File: src/rtl/oc_wormhole_arbiter_if.sv
// Request/grant bundle between the per-input routing logic and one output-channel arbiter.
// Handshake: a flit moves from input k when xfer_o[k]=1, i.e. grant_o[k] & req_i[k] & oc_ready_i.
interface oc_wormhole_arbiter_if #(
    parameter int IN_N  = 5,
    parameter int SEL_W = 3
);
    logic [IN_N-1:0]  req_i;
    logic [IN_N-1:0]  head_i;
    logic [IN_N-1:0]  tail_i;
    logic             oc_ready_i;
    logic [IN_N-1:0]  grant_o;
    logic [SEL_W-1:0] sel_o;
    logic [IN_N-1:0]  xfer_o;
    logic             oc_valid_o;
    logic             busy_o;
    logic             dbg_state_o;
    logic [SEL_W-1:0] dbg_ptr_o;

    modport slave (
        input  req_i, head_i, tail_i, oc_ready_i,
        output grant_o, sel_o, xfer_o, oc_valid_o, busy_o, dbg_state_o, dbg_ptr_o
    );

    modport master (
        output req_i, head_i, tail_i, oc_ready_i,
        input  grant_o, sel_o, xfer_o, oc_valid_o, busy_o, dbg_state_o, dbg_ptr_o
    );
endinterface

File: src/rtl/oc_wormhole_arbiter.sv
// Round-robin output-channel arbiter that locks the output to one input for a whole
// wormhole packet (head to tail) and drives the crossbar select and per-input pop strobes.
module oc_wormhole_arbiter #(
    parameter int IN_N  = 5,
    parameter int SEL_W = 3
) (
    input  logic                   clk_i,
    input  logic                   rst_ni,
    oc_wormhole_arbiter_if.slave   bus
);
    typedef enum logic {
        ST_IDLE   = 1'b0,
        ST_LOCKED = 1'b1
    } state_t;

    state_t           r_state;
    state_t           w_state_nxt;
    logic [SEL_W-1:0] r_ptr;
    logic [SEL_W-1:0] w_ptr_nxt;
    logic [IN_N-1:0]  r_grant;
    logic [IN_N-1:0]  w_grant_nxt;
    logic [SEL_W-1:0] r_sel;
    logic [SEL_W-1:0] w_sel_nxt;
    logic [IN_N-1:0]  w_elig;
    logic [SEL_W-1:0] w_win;
    logic [IN_N-1:0]  w_xfer;
    logic             w_tail_xfer;

    // First eligible index scanning ptr, ptr+1, ... with wrap at IN_N.
    function automatic logic [SEL_W-1:0] rr_pick(input logic [IN_N-1:0]  elig,
                                                 input logic [SEL_W-1:0] ptr);
        logic [SEL_W-1:0] pick;
        logic             found;
        int               j;
        pick  = '0;
        found = 1'b0;
        for (int i = 0; i < IN_N; i++) begin
            j = int'(ptr) + i;
            if (j >= IN_N) j = j - IN_N;
            if (!found && elig[j]) begin
                pick  = SEL_W'(j);
                found = 1'b1;
            end
        end
        return pick;
    endfunction

    always_comb begin
        w_elig      = bus.req_i & bus.head_i;
        w_win       = rr_pick(w_elig, r_ptr);
        w_xfer      = (r_state == ST_LOCKED) ? (r_grant & bus.req_i & {IN_N{bus.oc_ready_i}})
                                             : '0;
        w_tail_xfer = |(w_xfer & bus.tail_i);

        w_state_nxt = r_state;
        w_ptr_nxt   = r_ptr;
        w_grant_nxt = r_grant;
        w_sel_nxt   = r_sel;
        case (r_state)
            ST_IDLE: begin
                if (|w_elig) begin
                    w_state_nxt = ST_LOCKED;
                    w_grant_nxt = IN_N'(1) << w_win;
                    w_sel_nxt   = w_win;
                end
            end
            ST_LOCKED: begin
                // Pointer only advances on tail transfer, which is what bounds starvation.
                if (w_tail_xfer) begin
                    w_state_nxt = ST_IDLE;
                    w_grant_nxt = '0;
                    w_sel_nxt   = '0;
                    w_ptr_nxt   = (r_sel == SEL_W'(IN_N - 1)) ? '0 : r_sel + SEL_W'(1);
                end
            end
            default: begin
                w_state_nxt = ST_IDLE;
                w_grant_nxt = '0;
                w_sel_nxt   = '0;
            end
        endcase
    end

    always_ff @(posedge clk_i) begin
        if (!rst_ni) begin
            r_state <= ST_IDLE;
            r_ptr   <= '0;
            r_grant <= '0;
            r_sel   <= '0;
        end else begin
            r_state <= w_state_nxt;
            r_ptr   <= w_ptr_nxt;
            r_grant <= w_grant_nxt;
            r_sel   <= w_sel_nxt;
        end
    end

`ifndef SYNTHESIS
    always_ff @(posedge clk_i) begin
        if (rst_ni) begin
            assert ($onehot0(r_grant))
                else $error("grant_o not one-hot or zero: %b", r_grant);
        end
    end
`endif

    assign bus.grant_o     = r_grant;
    assign bus.sel_o       = r_sel;
    assign bus.xfer_o      = w_xfer;
    assign bus.oc_valid_o  = |w_xfer;
    assign bus.busy_o      = (r_state == ST_LOCKED);
    assign bus.dbg_state_o = r_state;
    assign bus.dbg_ptr_o   = r_ptr;
endmodule

File: src/flat_wrapper.sv
// flat-port wrapper written by rule: the top's interface ports become plain ports
module oc_wormhole_arbiter_flat 
#(
    parameter int IN_N  = 5,
    parameter int SEL_W = 3
)
  (clk_i, rst_ni, bus_req_i, bus_head_i, bus_tail_i, bus_oc_ready_i, bus_grant_o, bus_sel_o, bus_xfer_o, bus_oc_valid_o, bus_busy_o, bus_dbg_state_o, bus_dbg_ptr_o);
  oc_wormhole_arbiter_if #(.IN_N(IN_N), .SEL_W(SEL_W)) bus_i ();
  input  logic clk_i;
  input  logic rst_ni;
  input wire logic [$bits(bus_i.req_i)-1:0] bus_req_i;
  input wire logic [$bits(bus_i.head_i)-1:0] bus_head_i;
  input wire logic [$bits(bus_i.tail_i)-1:0] bus_tail_i;
  input wire logic [$bits(bus_i.oc_ready_i)-1:0] bus_oc_ready_i;
  output wire logic [$bits(bus_i.grant_o)-1:0] bus_grant_o;
  output wire logic [$bits(bus_i.sel_o)-1:0] bus_sel_o;
  output wire logic [$bits(bus_i.xfer_o)-1:0] bus_xfer_o;
  output wire logic [$bits(bus_i.oc_valid_o)-1:0] bus_oc_valid_o;
  output wire logic [$bits(bus_i.busy_o)-1:0] bus_busy_o;
  output wire logic [$bits(bus_i.dbg_state_o)-1:0] bus_dbg_state_o;
  output wire logic [$bits(bus_i.dbg_ptr_o)-1:0] bus_dbg_ptr_o;
  assign bus_i.req_i = bus_req_i;
  assign bus_i.head_i = bus_head_i;
  assign bus_i.tail_i = bus_tail_i;
  assign bus_i.oc_ready_i = bus_oc_ready_i;
  assign bus_grant_o = bus_i.grant_o;
  assign bus_sel_o = bus_i.sel_o;
  assign bus_xfer_o = bus_i.xfer_o;
  assign bus_oc_valid_o = bus_i.oc_valid_o;
  assign bus_busy_o = bus_i.busy_o;
  assign bus_dbg_state_o = bus_i.dbg_state_o;
  assign bus_dbg_ptr_o = bus_i.dbg_ptr_o;
  oc_wormhole_arbiter #(.IN_N(IN_N), .SEL_W(SEL_W)) u_core (.clk_i(clk_i), .rst_ni(rst_ni), .bus(bus_i));
endmodule
File: config.mk
export PLATFORM = ihp-sg13g2
export DESIGN_NAME = oc_wormhole_arbiter_flat
export DESIGN_NICKNAME = d
export VERILOG_FILES = /design/src/rtl/oc_wormhole_arbiter_if.sv /design/src/rtl/oc_wormhole_arbiter.sv /design/src/flat_wrapper.sv
export SDC_FILE = /design/constraint.sdc
export NUM_CORES = 1
export LEC_CHECK = 0
export BUFFER_PORTS_ARGS = -buffer_cell sg13g2_buf_2
export CAP_MARGIN = 20
export CORE_MARGIN = 25
export CORE_UTILIZATION = 35
export DETAILED_ROUTE_END_ITERATION = 6
export PLACE_DENSITY = 0.57
export SETUP_SLACK_MARGIN = 0.5
export SLEW_MARGIN = 20
export SYNTH_ARGS = -nofsm -noshare
export SYNTH_HDL_FRONTEND = slang
export SYNTH_SLANG_ARGS = --single-unit
File: constraint.sdc
create_clock -name clk_i -period 1.8 [get_ports clk_i]
set_clock_uncertainty 0.2 [all_clocks]
set_input_delay 0.36 -clock clk_i [delete_from_list [all_inputs] [get_ports clk_i]]
set_output_delay 0.36 -clock clk_i [all_outputs]
set_load 0.005 [all_outputs]
File: ihp-sg13g2_excerpts/config.mk
# Some lines of ihp-sg13g2/config.mk
# A value set with ?= is a default, which the design's own settings replace.
export DONT_USE_CELLS += \
sg13g2_lgcp_1 \
sg13g2_sighold \
sg13g2_slgcp_1 \
sg13g2_dfrbp_2
export IO_PLACER_V ?= Metal2
export IO_PLACER_H ?= Metal3
export MIN_ROUTING_LAYER    ?= Metal2
export MAX_ROUTING_LAYER    ?= Metal5
File: ihp-sg13g2_excerpts/tech.lef
# Some lines of ihp-sg13g2/lef/sg13g2_tech.lef
LAYER Metal2
  TYPE ROUTING ;
  DIRECTION VERTICAL ;
  PITCH 0.48 ;
  WIDTH 0.20 ;
END Metal2
LAYER Metal3
  TYPE ROUTING ;
  DIRECTION HORIZONTAL ;
  PITCH 0.42 ;
  WIDTH 0.20 ;
END Metal3
LAYER Metal4
  TYPE ROUTING ;
  DIRECTION VERTICAL ;
  PITCH 0.48 ;
  WIDTH 0.20 ;
END Metal4
LAYER Metal5
  TYPE ROUTING ;
  DIRECTION HORIZONTAL ;
  PITCH 0.42 ;
  WIDTH 0.20 ;
END Metal5
# Some lines of ihp-sg13g2/lef/sg13g2_stdcell.lef
SITE CoreSite
  CLASS CORE ;
  SIZE 0.48 BY 3.78 ;
END CoreSite
File: ihp-sg13g2_excerpts/setRC.tcl
# Some lines of ihp-sg13g2/setRC.tcl
# kohm/um and pF/um, for estimates until the routed wires are extracted.
set_layer_rc -layer Metal2 -resistance 2.53519E-03 -capacitance 1.69121E-04
set_layer_rc -layer Metal3 -resistance 1.54329E-03 -capacitance 1.82832E-04
set_layer_rc -layer Metal4 -resistance 6.31424E-04 -capacitance 1.66454E-04
set_layer_rc -layer Metal5 -resistance 6.84051E-04 -capacitance 8.57431E-05
set_wire_rc -signal -resistance 2.07259E-03 -capacitance 1.73072E-04
set_wire_rc -clock -resistance 2.48603E-03 -capacitance 1.44812E-04
File: ihp-sg13g2_excerpts/cells.lib
/* Excerpt of the cell library that the flow read, with its values unchanged. It holds, for a
   selection of cell families, the type with the most instances after synthesis of the first run.
   Some cells of the worst setup path after layout of the first run are included. Delay tables are
   given for some arcs of that path, cut to the rows and columns near its slews and loads. Where
   several tables fit an arc's edges, the slowest sets its delay; tables that set no delay on this
   path are left out. Other cells, attributes and tables are omitted. */
/* ihp-sg13g2/lib/sg13g2_stdcell_typ_1p20V_25C.lib */
library (sg13g2_stdcell_typ_1p20V_25C) {
  delay_model : table_lookup;
  capacitive_load_unit (1,pf);
  leakage_power_unit : "1pW";
  time_unit : "1ns";
  voltage_unit : "1V";
  input_threshold_pct_fall : 50;
  input_threshold_pct_rise : 50;
  nom_temperature : 25;
  nom_voltage : 1.2;
  output_threshold_pct_fall : 50;
  output_threshold_pct_rise : 50;
  slew_lower_threshold_pct_fall : 20;
  slew_lower_threshold_pct_rise : 20;
  slew_upper_threshold_pct_fall : 80;
  slew_upper_threshold_pct_rise : 80;
  operating_conditions (sg13g2_stdcell_typ_1p20V_25C) {
    process : 1;
    temperature : 25;
    voltage : 1.2;
  }
  lu_table_template (TIMING_DELAY_7x7ds1) {
    variable_1 : input_net_transition;
    variable_2 : total_output_net_capacitance;
  }
  cell (sg13g2_a21oi_1) {
    area : 9.072;
    cell_leakage_power : 114.477;
    pin (Y) {
      direction : "output";
      function : "!((A1*A2)+B1)";
      timing () {
        related_pin : "B1";
        timing_sense : negative_unate;
        timing_type : combinational;
        when : "(A1 * !A2)";
        cell_rise (TIMING_DELAY_7x7ds1) {
          index_1 ("0.0186, 0.0966");
          index_2 ("0.001, 0.0234");
          values ( \
            "0.0442518, 0.177882", \
            "0.0714742, 0.213119" \
          );
        }
      }
    }
    pin (A1) {
      direction : "input";
      capacitance : 0.00301392;
    }
    pin (A2) {
      direction : "input";
      capacitance : 0.00304949;
    }
    pin (B1) {
      direction : "input";
      capacitance : 0.00287829;
    }
  }
  cell (sg13g2_and2_1) {
    area : 9.072;
    cell_leakage_power : 137.61;
    pin (X) {
      direction : "output";
      function : "(A*B)";
    }
    pin (A) {
      direction : "input";
      capacitance : 0.00254256;
    }
    pin (B) {
      direction : "input";
      capacitance : 0.00253612;
    }
  }
  cell (sg13g2_buf_1) {
    area : 7.2576;
    pin (X) {
      direction : "output";
      function : "A";
      timing () {
        related_pin : "A";
        timing_sense : positive_unate;
        timing_type : combinational;
        cell_rise (TIMING_DELAY_7x7ds1) {
          index_1 ("0.0966, 0.174, 0.3294");
          index_2 ("0.001, 0.0234");
          values ( \
            "0.0829743, 0.149228", \
            "0.103788, 0.170779", \
            "0.132908, 0.202704" \
          );
        }
      }
    }
    pin (A) {
      direction : "input";
      capacitance : 0.00226339;
    }
  }
  cell (sg13g2_dfrbpq_1) {
    area : 48.9888;
    cell_leakage_power : 510.516;
    pin (Q) {
      direction : "output";
      function : "IQ";
    }
    pin (CLK) {
      direction : "input";
      capacitance : 0.00276968;
    }
    pin (D) {
      direction : "input";
      capacitance : 0.00141962;
    }
    pin (RESET_B) {
      direction : "input";
      capacitance : 0.00508666;
    }
    ff (IQ,IQN) {
      clear : "RESET_B'";
      clocked_on : "CLK";
      next_state : "D";
    }
  }
  cell (sg13g2_nand2_1) {
    area : 7.2576;
    cell_leakage_power : 81.2456;
    pin (Y) {
      direction : "output";
      function : "!(A*B)";
      timing () {
        related_pin : "B";
        timing_sense : negative_unate;
        timing_type : combinational;
        cell_rise (TIMING_DELAY_7x7ds1) {
          index_1 ("0.0186, 0.0966");
          index_2 ("0.001, 0.0234");
          values ( \
            "0.0264791, 0.090237", \
            "0.0522366, 0.133473" \
          );
        }
      }
    }
    pin (A) {
      direction : "input";
      capacitance : 0.00288593;
    }
    pin (B) {
      direction : "input";
      capacitance : 0.00297812;
    }
  }
  cell (sg13g2_o21ai_1) {
    area : 9.072;
    cell_leakage_power : 126.64;
    pin (Y) {
      direction : "output";
      function : "!((A1+A2)*B1)";
      timing () {
        related_pin : "A1";
        timing_sense : negative_unate;
        timing_type : combinational;
        cell_rise (TIMING_DELAY_7x7ds1) {
          index_1 ("0.0186, 0.0966");
          index_2 ("0.001, 0.0234, 0.039");
          values ( \
            "0.0668415, 0.223627, 0.330984", \
            "0.0953483, 0.256032, 0.363672" \
          );
        }
      }
    }
    pin (A1) {
      direction : "input";
      capacitance : 0.00337155;
    }
    pin (A2) {
      direction : "input";
      capacitance : 0.0033406;
    }
    pin (B1) {
      direction : "input";
      capacitance : 0.00320963;
    }
  }
}
Cells and area after synthesis of the first run, for the excerpt's cell types.
Cells by type: o21ai_1 (number 19, area 172.4 µm²); nand2_1 (number 18, area 130.6 µm²); a21oi_1 (number 15, area 136.1 µm²); and2_1 (number 13, area 117.9 µm²); dfrbpq_1 (number 11, area 538.9 µm²); buf_1 (number 6, area 43.5 µm²); types not in the excerpt (29) (number 121, area 1302.5 µm²); all cells (number 203, area 2442.0 µm²).

Slew, load and delay along the final worst setup path of the first run. Extracted parasitics: loads include the wires, and delays are computed at the effective capacitance, not at the whole load.

Kind: reg-to-reg. Clock arrival at the launching flip-flop: 0.1774 ns.

Arc by arc: dfrbpq_2 (arc CLK to Q, edge in and out rise to fall, input wire delay 0.0000 ns, input slew 0.0529 ns, fanout 7, load capacitance 0.0414 pF, arc delay 0.2377 ns, arrival at the output 0.4151 ns); buf_8 (arc A to X, edge in and out fall to fall, input wire delay 0.0007 ns, input slew 0.0762 ns, fanout 7, load capacitance 0.0310 pF, arc delay 0.1010 ns, arrival at the output 0.5168 ns); buf_1 (arc A to X, edge in and out fall to fall, input wire delay 0.0005 ns, input slew 0.0283 ns, fanout 2, load capacitance 0.0089 pF, arc delay 0.0762 ns, arrival at the output 0.5935 ns); a21oi_1 (arc B1 to Y, edge in and out fall to rise, input wire delay 0.0001 ns, input slew 0.0365 ns, fanout 1, load capacitance 0.0081 pF, arc delay 0.0933 ns, arrival at the output 0.6869 ns); a21oi_2 (arc B1 to Y, edge in and out rise to fall, input wire delay 0.0001 ns, input slew 0.0921 ns, fanout 2, load capacitance 0.0093 pF, arc delay 0.0526 ns, arrival at the output 0.7395 ns); nand2b_1 (arc A_N to Y, edge in and out fall to fall, input wire delay 0.0001 ns, input slew 0.0517 ns, fanout 2, load capacitance 0.0113 pF, arc delay 0.1206 ns, arrival at the output 0.8602 ns); a21oi_2 (arc A2 to Y, edge in and out fall to rise, input wire delay 0.0002 ns, input slew 0.0803 ns, fanout 4, load capacitance 0.0177 pF, arc delay 0.1233 ns, arrival at the output 0.9837 ns); buf_1 (arc A to X, edge in and out rise to rise, input wire delay 0.0002 ns, input slew 0.0987 ns, fanout 1, load capacitance 0.0038 pF, arc delay 0.0918 ns, arrival at the output 1.0758 ns); o21ai_1 (arc A1 to Y, edge in and out rise to fall, input wire delay 0.0000 ns, input slew 0.0283 ns, fanout 2, load capacitance 0.0120 pF, arc delay 0.0969 ns, arrival at the output 1.1727 ns); buf_1 (arc A to X, edge in and out fall to fall, input wire delay 0.0002 ns, input slew 0.0918 ns, fanout 1, load capacitance 0.0036 pF, arc delay 0.0900 ns, arrival at the output 1.2628 ns); buf_1 (arc A to X, edge in and out fall to fall, input wire delay 0.0000 ns, input slew 0.0237 ns, fanout 1, load capacitance 0.0039 pF, arc delay 0.0620 ns, arrival at the output 1.3248 ns); buf_1 (arc A to X, edge in and out fall to fall, input wire delay 0.0000 ns, input slew 0.0223 ns, fanout 1, load capacitance 0.0034 pF, arc delay 0.0602 ns, arrival at the output 1.3850 ns); buf_1 (arc A to X, edge in and out fall to fall, input wire delay 0.0000 ns, input slew 0.0209 ns, fanout 1, load capacitance 0.0037 pF, arc delay 0.0604 ns, arrival at the output 1.4455 ns); nand2_1 (arc B to Y, edge in and out fall to rise, input wire delay 0.0000 ns, input slew 0.0217 ns, fanout 1, load capacitance 0.0044 pF, arc delay 0.0373 ns, arrival at the output 1.4828 ns); nand3_1 (arc A to Y, edge in and out rise to fall, input wire delay 0.0000 ns, input slew 0.0309 ns, fanout 1, load capacitance 0.0044 pF, arc delay 0.0692 ns, arrival at the output 1.5521 ns); o21ai_1 (arc A1 to Y, edge in and out fall to rise, input wire delay 0.0000 ns, input slew 0.0621 ns, fanout 1, load capacitance 0.0060 pF, arc delay 0.1181 ns, arrival at the output 1.6702 ns).

Arrival time: 1.6703 ns. Required time: 1.6413 ns. Slack: -0.0289 ns.

==> impl_metrics.py, run 1 <==
metrics = {
    "run_status": {
        "outcome": "finished with violations",
        "violations": "setup timing",
    },
    "worst_setup_path": {
        "crit_top_cell": "buf_1",
        "crit_arrival_ns": 1.67,
        "required_ns": 1.64,
        "r2r_start": "u_core.bus.dbg_ptr_o[2]$_SDFFE_PN0P_",
        "r2r_slack_ns": -0.03,
        "crit_type": "flip-flop to flip-flop",
        "endpoint_kind": "flip-flop",
        "crit_path_start_kind": "flip-flop",
        "ff2ff_path_depth": 15,
        "max_stage_delay_ns": 0.24,
        "worst_path_max_delay_cell": "dfrbpq_2",
        "rr_endpoint": "u_core.bus.grant_o[0]$_SDFFE_PN0P_",
        "path_cells": "buf_8 > buf_1 > a21oi_1 > a21oi_2 > nand2b_1 > a21oi_2 > buf_1 > o21ai_1 > buf_1 > buf_1 > buf_1 > buf_1 > nand2_1 > nand3_1 > o21ai_1",
        "critPathMaxFanout": 7,
    },
    "worst_hold_path": {
        "min_to": "u_core.bus.grant_o[1]$_SDFFE_PN0P_",
        "hp-start": "u_core.bus.grant_o[1]$_SDFFE_PN0P_",
        "hold_class": "flip-flop to flip-flop",
        "hold_depth": 2,
    },
    "place": {
        "io_buffer_count": 36,
        "placed_area_mm2": 0.00327,
        "dp_hpwl_um": 6050,
        "placed_cells": 308,
        "place_congestion": 0.541,
    },
    "floorplan": {
        "die_h_um": 134,
        "taps": 0,
        "dieArea_mm2": 0.0178,
        "num_rows": 21,
        "io_pins": 37,
        "initial_core_util_pct": 37.0,
        "fp.coreArea_mm2": 0.00659,
        "dieWidth_um": 134,
    },
    "synth": {
        "seq_area_frac_synth_pct": 22.1,
        "synthesis.instances": 203,
        "syn_area_mm2": 0.00244,
        "syn_avg_cell_area_um2": 12.0,
        "ys_seq_elements": 11,
        "ys_types": 35,
        "yosys_warnings": 1,
    },
    "route": {
        "wl_metal2_um": 3720,
        "first_pass_iters": 4,
        "drtIter0Drc": 108,
        "dr_wl_metal3_um": 3680,
        "antenna_left": 0,
        "via_count": 1928,
        "drc": 0,
        "wirelength_um": 7620,
        "dr_wl_metal4_um": 214,
        "wl_per_cell_um": 22.2,
        "drt-vias-per-instance": 5.60,
    },
    "final_layout": {
        "multiInputGateArea_mm2": 0.00174,
        "antenna_cells": 0,
        "drive_gt1_share_pct": 24.1,
        "n_fill_cell": 420,
        "ff_latch_area_um2": 544,
        "final_cell_mix": "buf_1 (82), buf_2 (46), o21ai_1 (19), nand2_1 (16), nand3_1 (16)",
        "stdcell_area_mm2": 0.00373,
        "syn2layout_area_growth_pct": 52.8,
        "nets": 363,
        "final_common_cell": "buf_1",
        "fin_cells": 344,
    },
    "cts": {
        "cts_sinks": 11,
        "clk_pin_slew_ns": 0.05,
        "htree_levels": 1,
        "clock_path_buffers": 2,
        "cts_root_buf": "buf_4",
        "cts_made_buffers": 3,
        "clock_latency_ns": 0.18,
        "cts_tree": "done",
    },
    "sta": {
        "maxSlewViolCount": 0,
        "hold_slack_ns": 0.123,
        "worstMarginPinSlew_ns": 0.222,
        "slew_headroom_pct": 91.2,
        "fmax_mhz": 547,
        "finalCriticalPeriod_ns": 1.83,
        "setup-tns-final_ns": -0.0502,
        "setup-violations-final": 4,
        "finalHoldViolCount": 0,
        "setup_ws_ns": -0.0289,
        "drv_fanout": 0,
        "min_period_over_period_pct": 102,
        "rsz0062_at_grt": "yes",
    },
    "global_routing": {
        "grt_pass1_vias": 1965,
        "grt_overflow_total": 0,
        "grtUsageTotal_pct": 5.82,
        "grt_pass1_wl_um": 11900,
        "antenna_found_initial": 0,
        "grt_max_degree": 9,
    },
    "pwr": {
        "leakage_nw": 197,
        "powerDensity_mw_per_mm2": 203,
        "max-vdd-ir-drop_v": 0.00426,
    },
    "run": {
        "drv_cap": 0,
    },
}
==> where the power goes <==
group          switching [mW]  total (mW)  internal (mW)
Sequential             0.0143       0.367          0.352
Clock                  0.0671       0.131         0.0633
Combinational           0.128       0.259          0.132
==> what timing repair did <==
action	4_1_cts	5_1_grt
hold buffers	0	0
endpoints found under the hold margin	0	0
endpoints found under the setup margin	19	19
setup buffers	16	16
gates resized for setup	15	14
pin swaps	13	14
==> cell type report <==
class	count	area share, %
Clock buffer	3	1.17
Clock inverter	1	0.146
Inverter	7	1.02
Multi-Input combinational cell	171	46.7
Sequential cell	11	14.6
Tie cell	11	2.14
Timing Repair Buffer	140	34.2
==> how the worst max path moves through the flow <==
stage                     slack, ns                            endpoint                                  from
final                         -0.03  u_core.bus.grant_o[0]$_SDFFE_PN0P_  u_core.bus.dbg_ptr_o[2]$_SDFFE_PN0P_
after global routing          -0.13  u_core.bus.grant_o[1]$_SDFFE_PN0P_  u_core.bus.dbg_ptr_o[0]$_SDFFE_PN0P_
after CTS                      0.03  u_core.bus.grant_o[1]$_SDFFE_PN0P_  u_core.bus.dbg_ptr_o[2]$_SDFFE_PN0P_
after detailed placement      -0.15  u_core.bus.grant_o[2]$_SDFFE_PN0P_                         bus_head_i[3]
after global placement        -0.09  u_core.bus.grant_o[1]$_SDFFE_PN0P_                          bus_req_i[1]
after floorplan                0.07  u_core.bus.grant_o[3]$_SDFFE_PN0P_                         bus_head_i[3]
==> state kept, by name, indices dropped and copies added (netlist names) <==
register and flops:
u_core.bus.grant_o 4, u_core.bus.busy_o 1, u_core.bus.sel_o 3, u_core.bus.dbg_ptr_o 3
==> cells by family (layout without fill, tap and decap cells) <==
logic type	after synthesis	in the layout	synth area share, %
buffers and inverters	20	151	8.54
DFF	11	11	22.1
and+or+nand+nor	116	116	44.9
AOI/OAI and AO/OA	52	52	22.1
xor gates and xnor gates	1	1	0.594
muxes	2	2	1.49
other	1	11	0.297
==> routing by layer <==
metal / global-route usage, % / vias up / part of all wire [%]
Metal4: 0 / 0 / 2.8
Metal3: 10.1 / 55 / 48
Metal2: 13.5 / 860 / 49
Metal1: - / 1013 / -
Metal5: 0 / - / 0
==> critical path, delay by kind of cell, from the launching register on <==
kind | cells | cell delay [ns]
buf+inv | 7 | 0.54
compound gates | 5 | 0.48
flops | 1 | 0.24
simple gates | 3 | 0.23
==> Yosys cell counts, drive strengths merged <==
cell | number | area (um^2)
a21o | 4 | 50.8
a21oi | 16 | 151
a221oi | 7 | 102
a22oi | 6 | 65.1
and2 | 14 | 129
and3 | 7 | 88.9
and4 | 2 | 30.8
buf | 13 | 171
dfrbpq | 11 | 539
inv | 7 | 38.1
mux2 | 2 | 36.3
nand2 | 19 | 142
nand2b | 12 | 114
nand3 | 16 | 145
nand3b | 2 | 25.4
nand4 | 8 | 87.1
nor2 | 9 | 65.3
nor2b | 5 | 52.6
nor3 | 8 | 72.6
nor4 | 5 | 54.4
o21ai | 19 | 172
or2 | 7 | 63.5
or3 | 2 | 25.4
tiehi | 1 | 7.26
xor2 | 1 | 14.5
==> metrics by stage <==
| step | power [mW] | worst slack (ns) | util (%) |
|---|---|---|---|
| finish | 0.757 | -0.0289 | 56.6 |
| CTS | 0.733 | 0.0293 | 53.2 |
| global placement | 0.589 | -0.0884 | 49.5 |
| detailed placement | 0.588 | -0.152 | 49.5 |
| floorplan | 0.486 | 0.0731 | - |
| global route | 0.796 | -0.133 | 56.6 |
Note: power is estimated with default switching activity, not from simulation.
==> inputs of run 2 (changes only) <==
==> constraint.sdc (replaced) <==
create_clock -name clk_i -period 1.8 [get_ports clk_i]
set_clock_uncertainty 0.2 [all_clocks]
set_input_delay 0.18 -clock clk_i [delete_from_list [all_inputs] [get_ports clk_i]]
set_output_delay 0.18 -clock clk_i [all_outputs]
set_load 0.005 [all_outputs]
==> run 2 against run 1 <==
The run still ends with setup timing unresolved; count of clock-buffer cells in the layout unchanged; sequential power about the same; first-iteration DRC count up 28%; final area down 9.5%; sequential cell count unchanged; global-route usage down 0.32 points.
==> impl_metrics.py, run 2 (synthesis gave the netlist of run 1 again) <==
metrics = {
    "run_status": {
        "outcome": "finished with violations",
        "violations": "setup timing",
    },
    "route": {
        "drt-vias-per-instance": 6.18,
        "dr_wl_metal4_um": 467,
        "dr_wl_metal3_um": 3560,
        "wl_per_cell_um": 24.3,
        "antenna_left": 0,
        "drtIter0Drc": 138,
        "wl_metal2_um": 3490,
        "first_pass_iters": 4,
        "drc": 0,
        "wirelength_um": 7540,
        "via_count": 1915,
    },
    "pwr": {
        "max-vdd-ir-drop_v": 0.00383,
        "powerDensity_mw_per_mm2": 211,
        "leakage_nw": 211,
    },
    "final_layout": {
        "syn2layout_area_growth_pct": 38.3,
        "stdcell_area_mm2": 0.00338,
        "largest_register_ffs": 4,
        "final_cell_mix": "buf_1 (59), buf_2 (41), o21ai_1 (19), nand2_1 (17), nand3_1 (16)",
        "nets": 329,
        "drive_gt1_share_pct": 23.2,
        "antenna_cells": 0,
        "final_common_cell": "buf_1",
        "fin_cells": 310,
    },
    "sta": {
        "slew_headroom_pct": 89.4,
        "min_period_over_period_pct": 101,
        "finalCriticalPeriod_ns": 1.82,
        "hold_slack_ns": 0.0208,
        "finalHoldViolCount": 0,
        "maxSlewViolCount": 0,
        "setup_ws_ns": -0.0162,
        "worstMarginPinSlew_ns": 0.266,
        "setup-violations-final": 1,
        "rsz0062_at_grt": "yes",
        "setup-tns-final_ns": -0.0162,
        "drv_fanout": 0,
        "fmax_mhz": 551,
    },
    "worst_setup_path": {
        "critPathMaxFanout": 8,
        "crit_type": "flip-flop to flip-flop",
        "ff2ff_path_depth": 10,
        "required_ns": 1.64,
        "crit_path_start_kind": "flip-flop",
        "crit_arrival_ns": 1.66,
        "endpoint_kind": "flip-flop",
    },
    "cts": {
        "cts_root_buf": "buf_4",
        "cts_tree": "done",
        "cts_made_buffers": 3,
        "clock_path_buffers": 2,
        "cts_sinks": 11,
        "htree_levels": 1,
        "hold_buffers": 0,
        "clk_pin_slew_ns": 0.05,
        "clock_latency_ns": 0.17,
    },
    "global_routing": {
        "grt_overflow_total": 0,
        "grt_pass1_wl_um": 11100,
        "antenna_found_initial": 0,
        "grtUsageTotal_pct": 5.50,
        "grt_pass1_vias": 1802,
        "grt_max_degree": 9,
    },
    "floorplan": {
        "dieWidth_um": 134,
        "fp.coreArea_mm2": 0.00659,
        "num_rows": 21,
        "io_pins": 37,
        "die_h_um": 134,
        "dieArea_mm2": 0.0178,
        "initial_core_util_pct": 37.0,
        "taps": 0,
    },
    "place": {
        "place_congestion": 0.547,
        "io_buffer_count": 36,
        "placed_area_mm2": 0.00298,
        "dp_hpwl_um": 5910,
        "placed_cells": 272,
    },
    "worst_hold_path": {
        "hold_depth": 3,
        "hold_class": "input port to flip-flop",
    },
    "run": {
        "drv_cap": 0,
    },
}
run 2: cell types whose count changed in the layout (fill, tap and decap cells not counted), sizes merged:
cell  before  now
buf      143  109
run 2: final cells by class:
cell class | instances | area (um^2)
inverters | 7 | 38.1
clock inverters | 1 | 5.44
multi-input cells | 171 | 1730
flip-flops and latches | 11 | 546
repair buffers | 106 | 933
clock buffers | 3 | 43.5
fillers | 434 | 3210
tie cells | 11 | 79.8
run 2: where the power goes:
| group | internal (mW) | total [mW] | switching [mW] |
|---|---|---|---|
| combinational | 0.105 | 0.224 | 0.119 |
| sequential | 0.354 | 0.366 | 0.0122 |
| clock | 0.0631 | 0.124 | 0.0609 |
| total | 0.522 | 0.714 | 0.192 |
run 2: worst paths after layout:
kind / startpoint / end / slack, ns
hold reg to reg: u_core.bus.grant_o[1]$_SDFFE_PN0P_ / u_core.bus.grant_o[1]$_SDFFE_PN0P_ / 0.12
setup reg to reg: u_core.bus.dbg_ptr_o[2]$_SDFFE_PN0P_ / u_core.bus.grant_o[0]$_SDFFE_PN0P_ / -0.02
setup / recovery: u_core.bus.dbg_ptr_o[2]$_SDFFE_PN0P_ / u_core.bus.grant_o[0]$_SDFFE_PN0P_ / -0.02
hold / removal: rst_ni / u_core.bus.grant_o[1]$_SDFFE_PN0P_ / 0.02
run 2: per-stage QoR:
step / power (mW) / utilization, % / worst slack [ns]
2_1_floorplan: 0.488 / - / 0.214
3_3_place_gp: 0.567 / 45.1 / -0.0145
3_5_place_dp: 0.564 / 45.1 / -0.0347
4_1_cts: 0.700 / 48.7 / 0.0113
5_1_grt: 0.751 / 51.3 / -0.108
6_report: 0.714 / 51.3 / -0.0162
run 2: layer usage:
layer   part of all wire (%)  GRT usage (%)
Metal5                  0.33              0
Metal3                    47           9.22
Metal2                    46           13.2
Metal4                   6.2              0
run 2: what timing repair did:
item	4_1_cts	5_1_grt
gates resized for setup	7	12
pin swaps	18	23
endpoints found under the setup margin	12	11
setup buffers	20	14
run 2: worst max-delay path, cell delays in order (launching register included):
cell	delay, ns
dfrbpq_2	0.22
buf_1	0.09
nor2b_2	0.06
buf_8	0.09
a22oi_1	0.13
or2_1	0.11
a221oi_1	0.08
or3_1	0.17
a221oi_1	0.28
nand3_1	0.13
o21ai_1	0.13
